This design was run with modified .lib files in place of the original ASAP7 PDK's. Gate delays, capacitances and power were changed (see the excerpt below), so these are not the results of the original ASAP7. The PDK's .lef, .gds and wire RC files are unchanged.

<file path="src/rtl/demux_pkg.sv">
// Shared definitions for the nibble demultiplexer.
//   DEMUX_DATA_W : default payload width in bits
//   slot_state_t : state of a one-entry destination buffer (EMPTY / FULL)
package demux_pkg;

  localparam int DEMUX_DATA_W = 4;

  typedef enum logic {
    EMPTY = 1'b0,
    FULL  = 1'b1
  } slot_state_t;

endpackage

</file>
<file path="src/rtl/demux_slot.sv">
// One-entry valid/ready buffer used as a demux destination.
//
// Handshake: a transfer happens on a rising edge where valid && ready on
// that side. in_ready is combinational: EMPTY, or FULL while out_ready is
// high, which means the buffer drains and refills on the same edge. ready
// never depends on valid on the same side.
//
// Ports:
//   clk, rst             clock, asynchronous active-low reset
//   in_data/in_valid     payload offered to this slot (already steered)
//   in_ready             slot can take a payload this cycle
//   out_data/out_valid   buffered payload / buffer FULL
//   out_ready            downstream consumes the payload this cycle
//   state                current slot state, exposed for debug/checkers
module demux_slot
  import demux_pkg::*;
#(
  parameter int DATA_W = DEMUX_DATA_W
) (
  input  logic              clk,
  input  logic              rst,
  input  logic [DATA_W-1:0] in_data,
  input  logic              in_valid,
  output logic              in_ready,
  output logic [DATA_W-1:0] out_data,
  output logic              out_valid,
  input  logic              out_ready,
  output slot_state_t       state
);

  slot_state_t       state_q;
  slot_state_t       state_d;
  logic [DATA_W-1:0] data_q;
  logic              load;

  assign in_ready  = (state_q == EMPTY) || out_ready;
  assign load      = in_valid && in_ready;
  assign out_valid = (state_q == FULL);
  assign out_data  = data_q;
  assign state     = state_q;

  always_ff @(posedge clk or negedge rst) begin
    if (!rst) begin
      state_q <= EMPTY;
    end else begin
      state_q <= state_d;
    end
  end

  // A FULL slot that is drained and refilled on the same edge stays FULL.
  always_comb begin
    state_d = state_q;
    case (state_q)
      EMPTY: if (in_valid) state_d = FULL;
      FULL:  if (out_ready && !in_valid) state_d = EMPTY;
      default: state_d = EMPTY;
    endcase
  end

  // Data is only written on a load, so it keeps its last value when EMPTY.
  always_ff @(posedge clk or negedge rst) begin
    if (!rst) begin
      data_q <= '0;
    end else if (load) begin
      data_q <= in_data;
    end
  end

endmodule

</file>
<file path="src/rtl/nibble_demux.sv">
// Two-way valid/ready demultiplexer with one-entry buffer per destination.
//
// Handshake: every port pair follows valid/ready; a transfer happens on a
// rising edge where both are high. in_ready reflects only the currently
// targeted buffer and never depends on in_valid, so changing the target
// while stalled simply retargets the pending offer.
//
// Configuration macro NIBBLE_DEMUX_AUTO_TOGGLE_EN: when defined, select is
// ignored and an internal toggle bit (reset 0) picks the destination,
// flipping after each accepted input transfer.
//
// Ports:
//   clk, rst                   clock, asynchronous active-low reset
//   in_data/in_valid/in_ready  upstream payload handshake
//   select                     destination (0 -> out0, 1 -> out1)
//   outN_data/outN_valid       registered payload per destination
//   outN_ready                 destination consumes payload this cycle
module nibble_demux
  import demux_pkg::*;
#(
  parameter int DATA_W = DEMUX_DATA_W
) (
  input  logic              clk,
  input  logic              rst,
  input  logic [DATA_W-1:0] in_data,
  input  logic              in_valid,
  output logic              in_ready,
  input  logic              select,
  output logic [DATA_W-1:0] out0_data,
  output logic              out0_valid,
  input  logic              out0_ready,
  output logic [DATA_W-1:0] out1_data,
  output logic              out1_valid,
  input  logic              out1_ready
);

  logic        target;
  logic        slot0_ready;
  logic        slot1_ready;
  slot_state_t slot0_state;
  slot_state_t slot1_state;

`ifdef NIBBLE_DEMUX_AUTO_TOGGLE_EN
  logic toggle_q;
  wire  unused_select = select;

  // Only accepted transfers advance the round-robin choice.
  always_ff @(posedge clk or negedge rst) begin
    if (!rst) begin
      toggle_q <= 1'b0;
    end else if (in_valid && in_ready) begin
      toggle_q <= ~toggle_q;
    end
  end

  assign target = toggle_q;
`else
  assign target = select;
`endif

  // The upstream handshake sees only the targeted slot; the other slot
  // never receives in_valid, so it is untouched by the input side.
  assign in_ready = target ? slot1_ready : slot0_ready;

  demux_slot #(.DATA_W(DATA_W)) u_slot0 (
    .clk       (clk),
    .rst       (rst),
    .in_data   (in_data),
    .in_valid  (in_valid && !target),
    .in_ready  (slot0_ready),
    .out_data  (out0_data),
    .out_valid (out0_valid),
    .out_ready (out0_ready),
    .state     (slot0_state)
  );

  demux_slot #(.DATA_W(DATA_W)) u_slot1 (
    .clk       (clk),
    .rst       (rst),
    .in_data   (in_data),
    .in_valid  (in_valid && target),
    .in_ready  (slot1_ready),
    .out_data  (out1_data),
    .out_valid (out1_valid),
    .out_ready (out1_ready),
    .state     (slot1_state)
  );

  // Slot state is mirrored on out_valid; keep the debug states observable
  // without adding top-level ports.
  wire unused_states = (slot0_state == FULL) ^ (slot1_state == FULL);

endmodule
</file>
<file path="config.mk">
export PLATFORM = asap7
export DESIGN_NAME = nibble_demux
export DESIGN_NICKNAME = d
export VERILOG_FILES = /design/src/rtl/demux_pkg.sv /design/src/rtl/demux_slot.sv /design/src/rtl/nibble_demux.sv
export SDC_FILE = /design/constraint.sdc
export NUM_CORES = 1
export LEC_CHECK = 0
export BC_NLDM_LIB_FILES = /design/modified/asap7sc7p5t_AO_RVT_FF_nldm_211120.lib /design/modified/asap7sc7p5t_INVBUF_RVT_FF_nldm_220122.lib /design/modified/asap7sc7p5t_OA_RVT_FF_nldm_211120.lib /design/modified/asap7sc7p5t_SIMPLE_RVT_FF_nldm_211120.lib /design/modified/asap7sc7p5t_SEQ_RVT_FF_nldm_220123.lib
export BUFFER_PORTS_ARGS = -buffer_cell BUFx4_ASAP7_75t_R
export CORE_AREA = 1 1 5.1 5.3
export CORNER = BC
export DETAILED_ROUTE_END_ITERATION = 8
export DIE_AREA = 0 0 6.1 6.3
export PLACE_DENSITY = 0.71
export SLEW_MARGIN = 25
export SYNTH_ARGS = -nofsm -noshare
export SYNTH_HDL_FRONTEND = slang
export SYNTH_SLANG_ARGS = --single-unit
</file>
<file path="constraint.sdc">
# times in ps, capacitances in fF
create_clock -name clk -period 150 [get_ports clk]
set_clock_uncertainty 5 [all_clocks]
set_input_delay 30 -clock clk [delete_from_list [all_inputs] [get_ports clk]]
set_output_delay 30 -clock clk [all_outputs]
set_load 2 [all_outputs]
</file>
<file path="asap7_excerpts/config.mk">
# Excerpt of asap7/config.mk
# A value set with ?= is a default, which the design's own settings replace.
export DONT_USE_CELLS          = *x1p*_ASAP7* *xp*_ASAP7*
export DONT_USE_CELLS          += SDF* ICG*
export MIN_ROUTING_LAYER       ?= M2
export MIN_CLK_ROUTING_LAYER   ?= M4
export MAX_ROUTING_LAYER       ?= M7
</file>
<file path="asap7_excerpts/tech.lef">
# Excerpt of asap7/lef/asap7_tech_1x_201209.lef
LAYER M2
  TYPE ROUTING ;
  DIRECTION HORIZONTAL ;
  WIDTH 0.018 ;
  PITCH 0.045 0.036 ;
END M2
LAYER M3
  TYPE ROUTING ;
  DIRECTION VERTICAL ;
  PITCH 0.036 ;
  WIDTH 0.018 ;
END M3
LAYER M4
  TYPE ROUTING ;
  DIRECTION HORIZONTAL ;
  PITCH 0.048 ;
  WIDTH 0.024 ;
END M4
LAYER M5
  TYPE ROUTING ;
  DIRECTION VERTICAL ;
  PITCH 0.048 ;
  WIDTH 0.024 ;
END M5
LAYER M6
  TYPE ROUTING ;
  DIRECTION HORIZONTAL ;
  PITCH 0.064 ;
  WIDTH 0.032 ;
END M6
LAYER M7
  TYPE ROUTING ;
  DIRECTION VERTICAL ;
  PITCH 0.064 ;
  WIDTH 0.032 ;
  TYPE ROUTING ;
  DIRECTION VERTICAL ;
END M7
# Excerpt of asap7/lef/asap7sc7p5t_28_R_1x_220121a.lef
SITE asap7sc7p5t
  CLASS CORE ;
  SIZE 0.054 BY 0.270 ;
END asap7sc7p5t
</file>
<file path="asap7_excerpts/setRC.tcl">
# Excerpt of asap7/setRC.tcl
# Resistance in kohm and capacitance in fF, per um of wire. Final timing uses extracted values instead.
set_layer_rc -layer M2 -resistance 4.62311E-02 -capacitance 1.84542E-01
set_layer_rc -layer M3 -resistance 3.63251E-02 -capacitance 1.53955E-01
set_layer_rc -layer M4 -resistance 2.03083E-02 -capacitance 1.89434E-01
set_layer_rc -layer M5 -resistance 1.93005E-02 -capacitance 1.71593E-01
set_layer_rc -layer M6 -resistance 1.18619E-02 -capacitance 1.76146E-01
set_layer_rc -layer M7 -resistance 1.25311E-02 -capacitance 1.47030E-01
set_wire_rc -signal -resistance 3.23151E-02 -capacitance 1.73323E-01
set_wire_rc -clock -resistance 5.13971E-02 -capacitance 1.44549E-01
</file>
<file path="asap7_excerpts/modified/cells.lib">
/* Modified .lib (not the original ASAP7 values) */
/* Excerpt of the modified library that the flow read. It holds, for a selection of cell families,
   the type with the most instances after synthesis. It also covers part of the worst setup path
   after layout. Some of that path's arcs have their delay table, with only the index points near
   the path's slews and loads. Where several tables fit an arc's edges, the slowest sets its delay;
   tables that set no delay on this path are left out. Further tables are examples, with their first
   few index points only. Units and nominal conditions, the same in each file, are given once.
   Everything else is left out. */
/* /design/modified/asap7sc7p5t_AO_RVT_FF_nldm_211120.lib (modified) */
library (asap7sc7p5t_AO_RVT_FF_nldm_211120) {
  delay_model : table_lookup;
  capacitive_load_unit (1,ff);
  leakage_power_unit : "1pW";
  time_unit : "1ps";
  voltage_unit : "1V";
  nom_voltage : 0.77;
  lu_table_template (delay_template_7x7_x1) {
    variable_1 : input_net_transition;
    variable_2 : total_output_net_capacitance;
  }
  cell (AO21x2_ASAP7_75t_R) {
    area : 0.10206;
    leakage_power () {
      value : 122.641;
    }
    pin (Y) {
      direction : output;
      function : "(A1 * A2) + (B)";
      timing () {
        related_pin : "A1";
        timing_sense : positive_unate;
        timing_type : combinational;
        cell_rise (delay_template_7x7_x1) {
          index_1 ("5, 10");
          index_2 ("1.44, 2.88, 5.76");
          values ( \
            "13.4827, 15.7607, 19.6854", \
            "14.3166, 16.5941, 20.5137" \
          );
        }
      }
    }
    pin (A1) {
      direction : input;
      capacitance : 0.656813;
    }
    pin (A2) {
      direction : input;
      capacitance : 0.673691;
    }
    pin (B) {
      direction : input;
      capacitance : 0.67396;
    }
  }
}
/* /design/modified/asap7sc7p5t_INVBUF_RVT_FF_nldm_220122.lib (modified) */
library (asap7sc7p5t_INVBUF_RVT_FF_nldm_211120) {
  lu_table_template (delay_template_7x7_x1) {
    variable_1 : input_net_transition;
    variable_2 : total_output_net_capacitance;
  }
  power_lut_template (power_template_7x7_x1) {
    variable_1 : input_transition_time;
    variable_2 : total_output_net_capacitance;
  }
  cell (BUFx4f_ASAP7_75t_R) {
    area : 0.11664;
    pin (Y) {
      direction : output;
      function : "A";
      timing () {
        related_pin : "A";
        timing_sense : positive_unate;
        timing_type : combinational;
        cell_rise (delay_template_7x7_x1) {
          index_1 ("5, 10, 20");
          index_2 ("2.88, 5.76, 11.52");
          values ( \
            "11.8488, 14.0883, 18.0094", \
            "13.3208, 15.5242, 19.4741", \
            "15.853, 18.0624, 21.9949" \
          );
        }
      }
    }
    pin (A) {
      direction : input;
      capacitance : 1.27524;
    }
  }
  cell (BUFx6f_ASAP7_75t_R) {
    area : 0.1458;
    leakage_power () {
      value : 289.632;
    }
    pin (Y) {
      direction : output;
      function : "A";
    }
    pin (A) {
      direction : input;
      capacitance : 1.5598;
    }
  }
  cell (INVx1_ASAP7_75t_R) {
    area : 0.04374;
    leakage_power () {
      value : 20.5482;
    }
    pin (Y) {
      direction : output;
      function : "!A";
      timing () {
        related_pin : "A";
        timing_sense : negative_unate;
        timing_type : combinational;
        cell_rise (delay_template_7x7_x1) {
          index_1 ("5, 10, 20");
          index_2 ("0.72, 1.44, 2.88");
          values ( \
            "4.73622, 6.5371, 10.0635", \
            "6.08402, 8.07062, 11.5811", \
            "7.99143, 10.6302, 14.7884" \
          );
        }
      }
      internal_power () {
        related_pin : "A";
        rise_power (power_template_7x7_x1) {
          index_1 ("5, 10");
          index_2 ("0.72, 1.44");
          values ( \
            "0.151431, 0.15596", \
            "0.145802, 0.148527" \
          );
        }
      }
    }
    pin (A) {
      direction : input;
      capacitance : 0.676879;
    }
  }
}
/* /design/modified/asap7sc7p5t_OA_RVT_FF_nldm_211120.lib (modified) */
library (asap7sc7p5t_OA_RVT_FF_nldm_211120) {
  lu_table_template (delay_template_7x7_x1) {
    variable_1 : input_net_transition;
    variable_2 : total_output_net_capacitance;
  }
  cell (OA21x2_ASAP7_75t_R) {
    area : 0.10206;
    leakage_power () {
      value : 87.6108;
    }
    pin (Y) {
      direction : output;
      function : "(A1 * B) + (A2 * B)";
      timing () {
        related_pin : "B";
        timing_sense : positive_unate;
        timing_type : combinational;
        when : "(A1 * !A2)";
        cell_rise (delay_template_7x7_x1) {
          index_1 ("10, 20, 40");
          index_2 ("1.44, 2.88");
          values ( \
            "22.2803, 25.5944", \
            "24.6111, 27.9205", \
            "28.2269, 31.6226" \
          );
        }
      }
    }
    pin (A1) {
      direction : input;
      capacitance : 0.742028;
    }
    pin (A2) {
      direction : input;
      capacitance : 0.778188;
    }
    pin (B) {
      direction : input;
      capacitance : 0.763585;
    }
  }
}
/* /design/modified/asap7sc7p5t_SIMPLE_RVT_FF_nldm_211120.lib (modified) */
library (asap7sc7p5t_SIMPLE_RVT_FF_nldm_250407) {
  lu_table_template (delay_template_7x7) {
    variable_1 : input_net_transition;
    variable_2 : total_output_net_capacitance;
  }
  power_lut_template (power_template_7x7) {
    variable_1 : input_transition_time;
    variable_2 : total_output_net_capacitance;
  }
  cell (AND4x1_ASAP7_75t_R) {
    area : 0.10206;
    cell_leakage_power : 54.1556;
    leakage_power () {
      value : 54.1556;
    }
    pin (Y) {
      direction : output;
      function : "(A * B * C * D)";
      timing () {
        related_pin : "A";
        timing_sense : positive_unate;
        timing_type : combinational;
        cell_rise (delay_template_7x7) {
          index_1 ("5, 10");
          index_2 ("0.72, 1.44, 2.88");
          values ( \
            "20.9377, 24.1116, 29.4393", \
            "22.2111, 25.3835, 30.6979" \
          );
        }
      }
    }
    pin (A) {
      direction : input;
      capacitance : 0.756228;
    }
    pin (B) {
      direction : input;
      capacitance : 0.705938;
    }
    pin (C) {
      direction : input;
      capacitance : 0.703928;
    }
    pin (D) {
      direction : input;
      capacitance : 0.724564;
    }
  }
  cell (NAND2x1_ASAP7_75t_R) {
    area : 0.08748;
    cell_leakage_power : 81.7855;
    leakage_power () {
      value : 81.7855;
    }
    pin (Y) {
      direction : output;
      function : "(!A) + (!B)";
      timing () {
        related_pin : "A";
        timing_sense : negative_unate;
        timing_type : combinational;
        cell_rise (delay_template_7x7) {
          index_1 ("20, 40, 80");
          index_2 ("0.72, 1.44, 2.88");
          values ( \
            "10.0813, 12.0465, 15.3865", \
            "13.5238, 16.0495, 20.4014", \
            "18.5542, 21.8671, 27.5988" \
          );
        }
      }
    }
    pin (A) {
      direction : input;
      capacitance : 1.20846;
    }
    pin (B) {
      direction : input;
      capacitance : 1.21022;
    }
  }
  cell (NOR2x1_ASAP7_75t_R) {
    area : 0.08748;
    cell_leakage_power : 39.9094;
    leakage_power () {
      value : 39.9094;
    }
    pin (Y) {
      direction : output;
      function : "(!A * !B)";
      timing () {
        related_pin : "B";
        timing_sense : negative_unate;
        timing_type : combinational;
        cell_fall (delay_template_7x7) {
          index_1 ("20, 40");
          index_2 ("1.44, 2.88");
          values ( \
            "15.9971, 21.8544", \
            "20.3237, 28.0104" \
          );
        }
      }
      internal_power () {
        related_pin : "B";
        rise_power (power_template_7x7) {
          index_1 ("5, 10, 20");
          index_2 ("0.72, 1.44, 2.88");
          values ( \
            "0.413772, 0.423334, 0.431025", \
            "0.40314, 0.41107, 0.421521", \
            "0.401261, 0.405285, 0.41195" \
          );
        }
      }
    }
    pin (A) {
      direction : input;
      capacitance : 0.99139;
    }
    pin (B) {
      direction : input;
      capacitance : 1.00481;
    }
  }
  cell (OR4x1_ASAP7_75t_R) {
    area : 0.10206;
    cell_leakage_power : 60.7782;
    leakage_power () {
      value : 60.7782;
    }
    pin (Y) {
      direction : output;
      function : "(A) + (B) + (C) + (D)";
      timing () {
        related_pin : "A";
        timing_sense : positive_unate;
        timing_type : combinational;
        cell_rise (delay_template_7x7) {
          index_1 ("5, 10, 20");
          index_2 ("0.72, 1.44");
          values ( \
            "13.5933, 16.3999", \
            "15.5355, 18.3456", \
            "18.2128, 21.0789" \
          );
        }
      }
    }
    pin (A) {
      direction : input;
      capacitance : 0.768608;
    }
    pin (B) {
      direction : input;
      capacitance : 0.717965;
    }
    pin (C) {
      direction : input;
      capacitance : 0.716431;
    }
    pin (D) {
      direction : input;
      capacitance : 0.737618;
    }
  }
  cell (TIEHIx1_ASAP7_75t_R) {
    area : 0.04374;
    cell_leakage_power : 0.959979;
    leakage_power () {
      value : 0.959979;
    }
    pin (H) {
      direction : output;
      function : "1";
    }
  }
}
/* /design/modified/asap7sc7p5t_SEQ_RVT_FF_nldm_220123.lib (modified) */
library (asap7sc7p5t_SEQ_RVT_FF_nldm_220123) {
  lu_table_template (delay_template_7x7) {
    variable_1 : input_net_transition;
    variable_2 : total_output_net_capacitance;
  }
  power_lut_template (passive_power_template_7x1) {
    variable_1 : input_transition_time;
  }
  cell (DFFASRHQNx1_ASAP7_75t_R) {
    area : 0.37908;
    leakage_power () {
      value : 179.231;
    }
    pin (QN) {
      direction : output;
      function : "IQN";
      timing () {
        related_pin : "CLK";
        timing_sense : non_unate;
        timing_type : rising_edge;
        cell_rise (delay_template_7x7) {
          index_1 ("5, 10, 20");
          index_2 ("1.44, 2.88");
          values ( \
            "37.2377, 42.601", \
            "38.6409, 44.0067", \
            "41.1325, 46.4978" \
          );
        }
      }
    }
    pin (CLK) {
      direction : input;
      capacitance : 0.603782;
      internal_power () {
        when : "(!D * !RESETN * !SETN * !QN)";
        rise_power (passive_power_template_7x1) {
          index_1 ("5, 10");
          values ( \
            "0.2676, 0.263728" \
          );
        }
      }
    }
    pin (D) {
      direction : input;
      capacitance : 0.748115;
    }
    pin (RESETN) {
      direction : input;
      capacitance : 0.963491;
    }
    pin (SETN) {
      direction : input;
      capacitance : 1.39735;
    }
    ff (IQN,IQNN) {
      clear : "!SETN";
      clocked_on : "CLK";
      next_state : "!D";
      preset : "!RESETN";
    }
  }
}
</file>
# results with the modified .lib
# == Use of the excerpt's cells after synthesis ==
# synth_cell_usage
cell_type,n,area_um2
INVx1,12,0.525
DFFASRHQNx1,10,3.791
NOR2x1,6,0.525
AO21x2,4,0.408
OA21x2,3,0.306
AND4x1,2,0.204
OR4x1,2,0.204
BUFx6f,1,0.146
NAND2x1,1,0.087
TIEHIx1,1,0.044
types not in the excerpt (5),8,0.729
all cells,50,6.969

# == Cell delays on the worst setup path of the routed design ==
# With extracted wires. A load is pins plus wire; the timer also models wire resistance, so a delay can differ from the table's value at that load.
# layout_launch
kind,register -> output
launch_clock_arrival_ps,29.0
# layout_path_arcs
cell_type,pins,edge_in_out,wire_delay_in_ps,input_slew_ps,load_fF,arc_delay_ps
DFFASRHQNx1,CLK->QN,rise->rise,0.0,16.5,2.69,44.8
NOR2x1,B->Y,rise->fall,0.3,24.4,1.95,19.1
NAND2x1,A->Y,fall->rise,0.1,22.4,0.88,10.9
OA21x2,B->Y,rise->rise,0.1,11.3,1.44,22.6
BUFx4f,A->Y,rise->rise,0.1,11.2,2.28,13.1
# layout_path_end
arrival_time_ps,140.3
required_time_ps,115.0
path_slack_ps,-25.3

# results with the modified .lib
==> impl_metrics.tcl <==
set metrics [dict create \
    status "finished, violations left" \
    violations "setup timing" \
    fmax_ghz 5.70 \
    ys_seq_area_share_pct 54.4 \
    rows 15 \
    core_area_sq_um 16.4 \
    yosysUniqueCellTypes 15 \
    max_slew.worst_pin.slew_ps 38.8 \
    power.total_uw 261 \
    die-width_um 6.10 \
    end_kind "primary output" \
    cap_violations 0 \
    die_y_um 6.30 \
    layout_commonest_cell "BUFx4" \
    routedWlPerCell_um 1.13 \
    grt_max_degree 11 \
    drtPass1Iterations 2 \
    io_pins 21 \
    cts_made_buffers 3 \
    drive_above_1_share_pct 44.3 \
    fin_crit_sh_pct 117 \
    worstPathMaxFanout 3 \
    gp_congestion 0.499 \
    yosysWarnings 1 \
    finalWorstSetupSlack_ps -25.3 \
    post-dp-hpwl_um 108 \
    power_leakage_nw 5.26 \
    grt.busiest_layer "M3" \
    grt_pass1_wl_um 217 \
    grtUsagem2_pct 8.57 \
    nets 99 \
    mostFrequentLayoutCells "19 x BUFx4, 12 x INVx1, 10 x DFFASRHQNx1, 10 x TIEHIx1, 6 x NOR2x1" \
    synth.avg_cell_area_sq_um 0.139 \
    drc 0 \
    fillers 91 \
    rsz0062_at_grt "true" \
    antennaDiodeCount 0 \
    cp.arrival_ps 140 \
    grt_pass1_vias 542 \
    fin_util_pct 67.4 \
    vias 547 \
    routed_wl_um 133 \
    path_class "flip-flop to primary output" \
    overflow 0 \
    cp-start-kind "flip-flop" \
    cpPeakStageDelay_ps 45 \
    route.m4.wl_um 19 \
    ys_ff_latch 10 \
    power_density_mw_per_mm2 23600 \
    worstPathRequired_ps 115 \
    viasPerCell 4.64 \
    numPortBuffers 20 \
    clock_path_buffers 2 \
    hold_viol 0 \
    cts_tree "built" \
    whs_ps 6.02 \
    netlist_instances 50 \
    final-setup-viol-count 1 \
    min_period_ps 175 \
    m3_usage_pct 8.71 \
    drv_slew 0 \
    peakVddDrop_v 0.00542 \
    clkLatencyLatePin_ps 29 \
    finalNonFillerCells 118 \
    syn2layout_area_growth_pct 58.6 \
    syn-cell-area_sq_um 6.97 \
    path_cells "NOR2x1 -> NAND2x1 -> OA21x2 -> BUFx4f" \
    cts-root-buf "BUFx2" \
    hp-class "input port to async pin" \
    clkSinkCount 10 \
    grt.total_usage_pct 4.69 \
    wl_m2_um 43 \
    globalRoutem4Util_pct 3.67 \
    m3_length_um 62 \
    path_clk_slew_ps 17 \
    slowest_stage "DFFASRHQNx1" \
    place_inst 111 \
    drt_first_iter_violations 2 \
    dieArea_sq_um 38.4 \
    initial_core_util_pct 42.5 \
    ant_nets 0 \
    cts.htree.levels 1 \
    max_slew_margin_pct 87.9 \
]
[area by class of cell]
class / instances / area, sq um / share of cell area, %
clock buffer: 4 / 0.335 / 3.03
inverter: 12 / 0.525 / 4.75
multi-input combinational: 26 / 2.46 / 22.3
sequential: 10 / 3.79 / 34.3
tap: 30 / 0.875 / 7.92
tie: 10 / 0.437 / 3.96
timing repair buffer: 26 / 2.62 / 23.7
[metal layers]
metal / part of all wire (%) / vias to the layer above
M3: 47 / 41
M1: - / 224
M5: 5.3 / 0
M7: 0 / -
M4: 14 / 13
M2: 32 / 269
M6: 0 / 0
[worst paths after layout]
check                           depth (start not counted)                  end                start  slack [ps]
worst max-delay path                                    4             in_ready    u_slot1.out_valid         -25
worst min-delay path                                    2    u_slot0.out_valid                  rst           6
worst max register to register                          4  u_slot0.out_data[0]    u_slot0.out_valid           5
worst min register to register                          2  u_slot0.out_data[1]  u_slot0.out_data[1]          40
max in group asynchronous                               2  u_slot0.out_data[3]                  rst         121
min in group clk                                        2  u_slot1.out_data[1]           in_data[1]          14
[stage by stage]
step	cell area (sq um)	setup TNS [ps]	worst slack (ps)
final	11.1	-25.3	-25.3
after global routing	11.1	-30.7	-30.7
after CTS	11.1	-25.7	-25.7
after detailed placement	10.5	-1.62	-1.62
after global placement	10.5	-1.38	-1.38
after floorplan	7.36	0	17.3
[critical path, delay by kind of cell (launching register included)]
family / cells / cell delay [ps]
DFF: 1 / 45
AOI/OAI and AO/OA: 1 / 23
buffers and inverters: 1 / 13
and+or+nand+nor: 2 / 30
[timing repair]
item | CTS | global route
setup endpoints to repair | 1 | 1
hold buffers | 1 | 0
setup buffers | 2 | 0
pin swaps | 3 | 0
gates resized for setup | 1 | 0
hold endpoints to repair | 10 | 0
[cells in the mapped netlist]
cell type,count,share of area [%]
INVx1,12,7.5
DFFASRHQNx1,10,54
NOR2x1,6,7.5
AO21x1,4,5.0
AO21x2,4,5.9
OA21x2,3,4.4
AND4x1,2,2.9
OR4x1,2,2.9
AND3x1,1,1.3
BUFx6f,1,2.1
NAND2x1,1,1.3
OA211x2,1,1.7
OR2x2,1,1.3
OR3x1,1,1.3
TIEHIx1,1,0.63
[registers in the layout, indices dropped and copies added, names as in the netlist]
signal	flops
u_slot1.out_data	4
u_slot0.out_valid	1
u_slot1.out_valid	1
u_slot0.out_data	4
[power by group]
part | leakage (nW) | switching (mW) | internal (mW)
Clock | 0.241 | 0.0418 | 0.0356
Combinational | 3.92 | 0.0447 | 0.0487
Sequential | 1.10 | 0.00811 | 0.0818
[logic make-up after synthesis]
group | count (synthesis) | synth area share [%]
flops | 10 | 54.4
buf+inv | 13 | 9.62
simple gates | 14 | 18.4
other cells | 1 | 0.628
compound gates | 12 | 16.9
No activity file was read; power rests on OpenSTA's default activity.
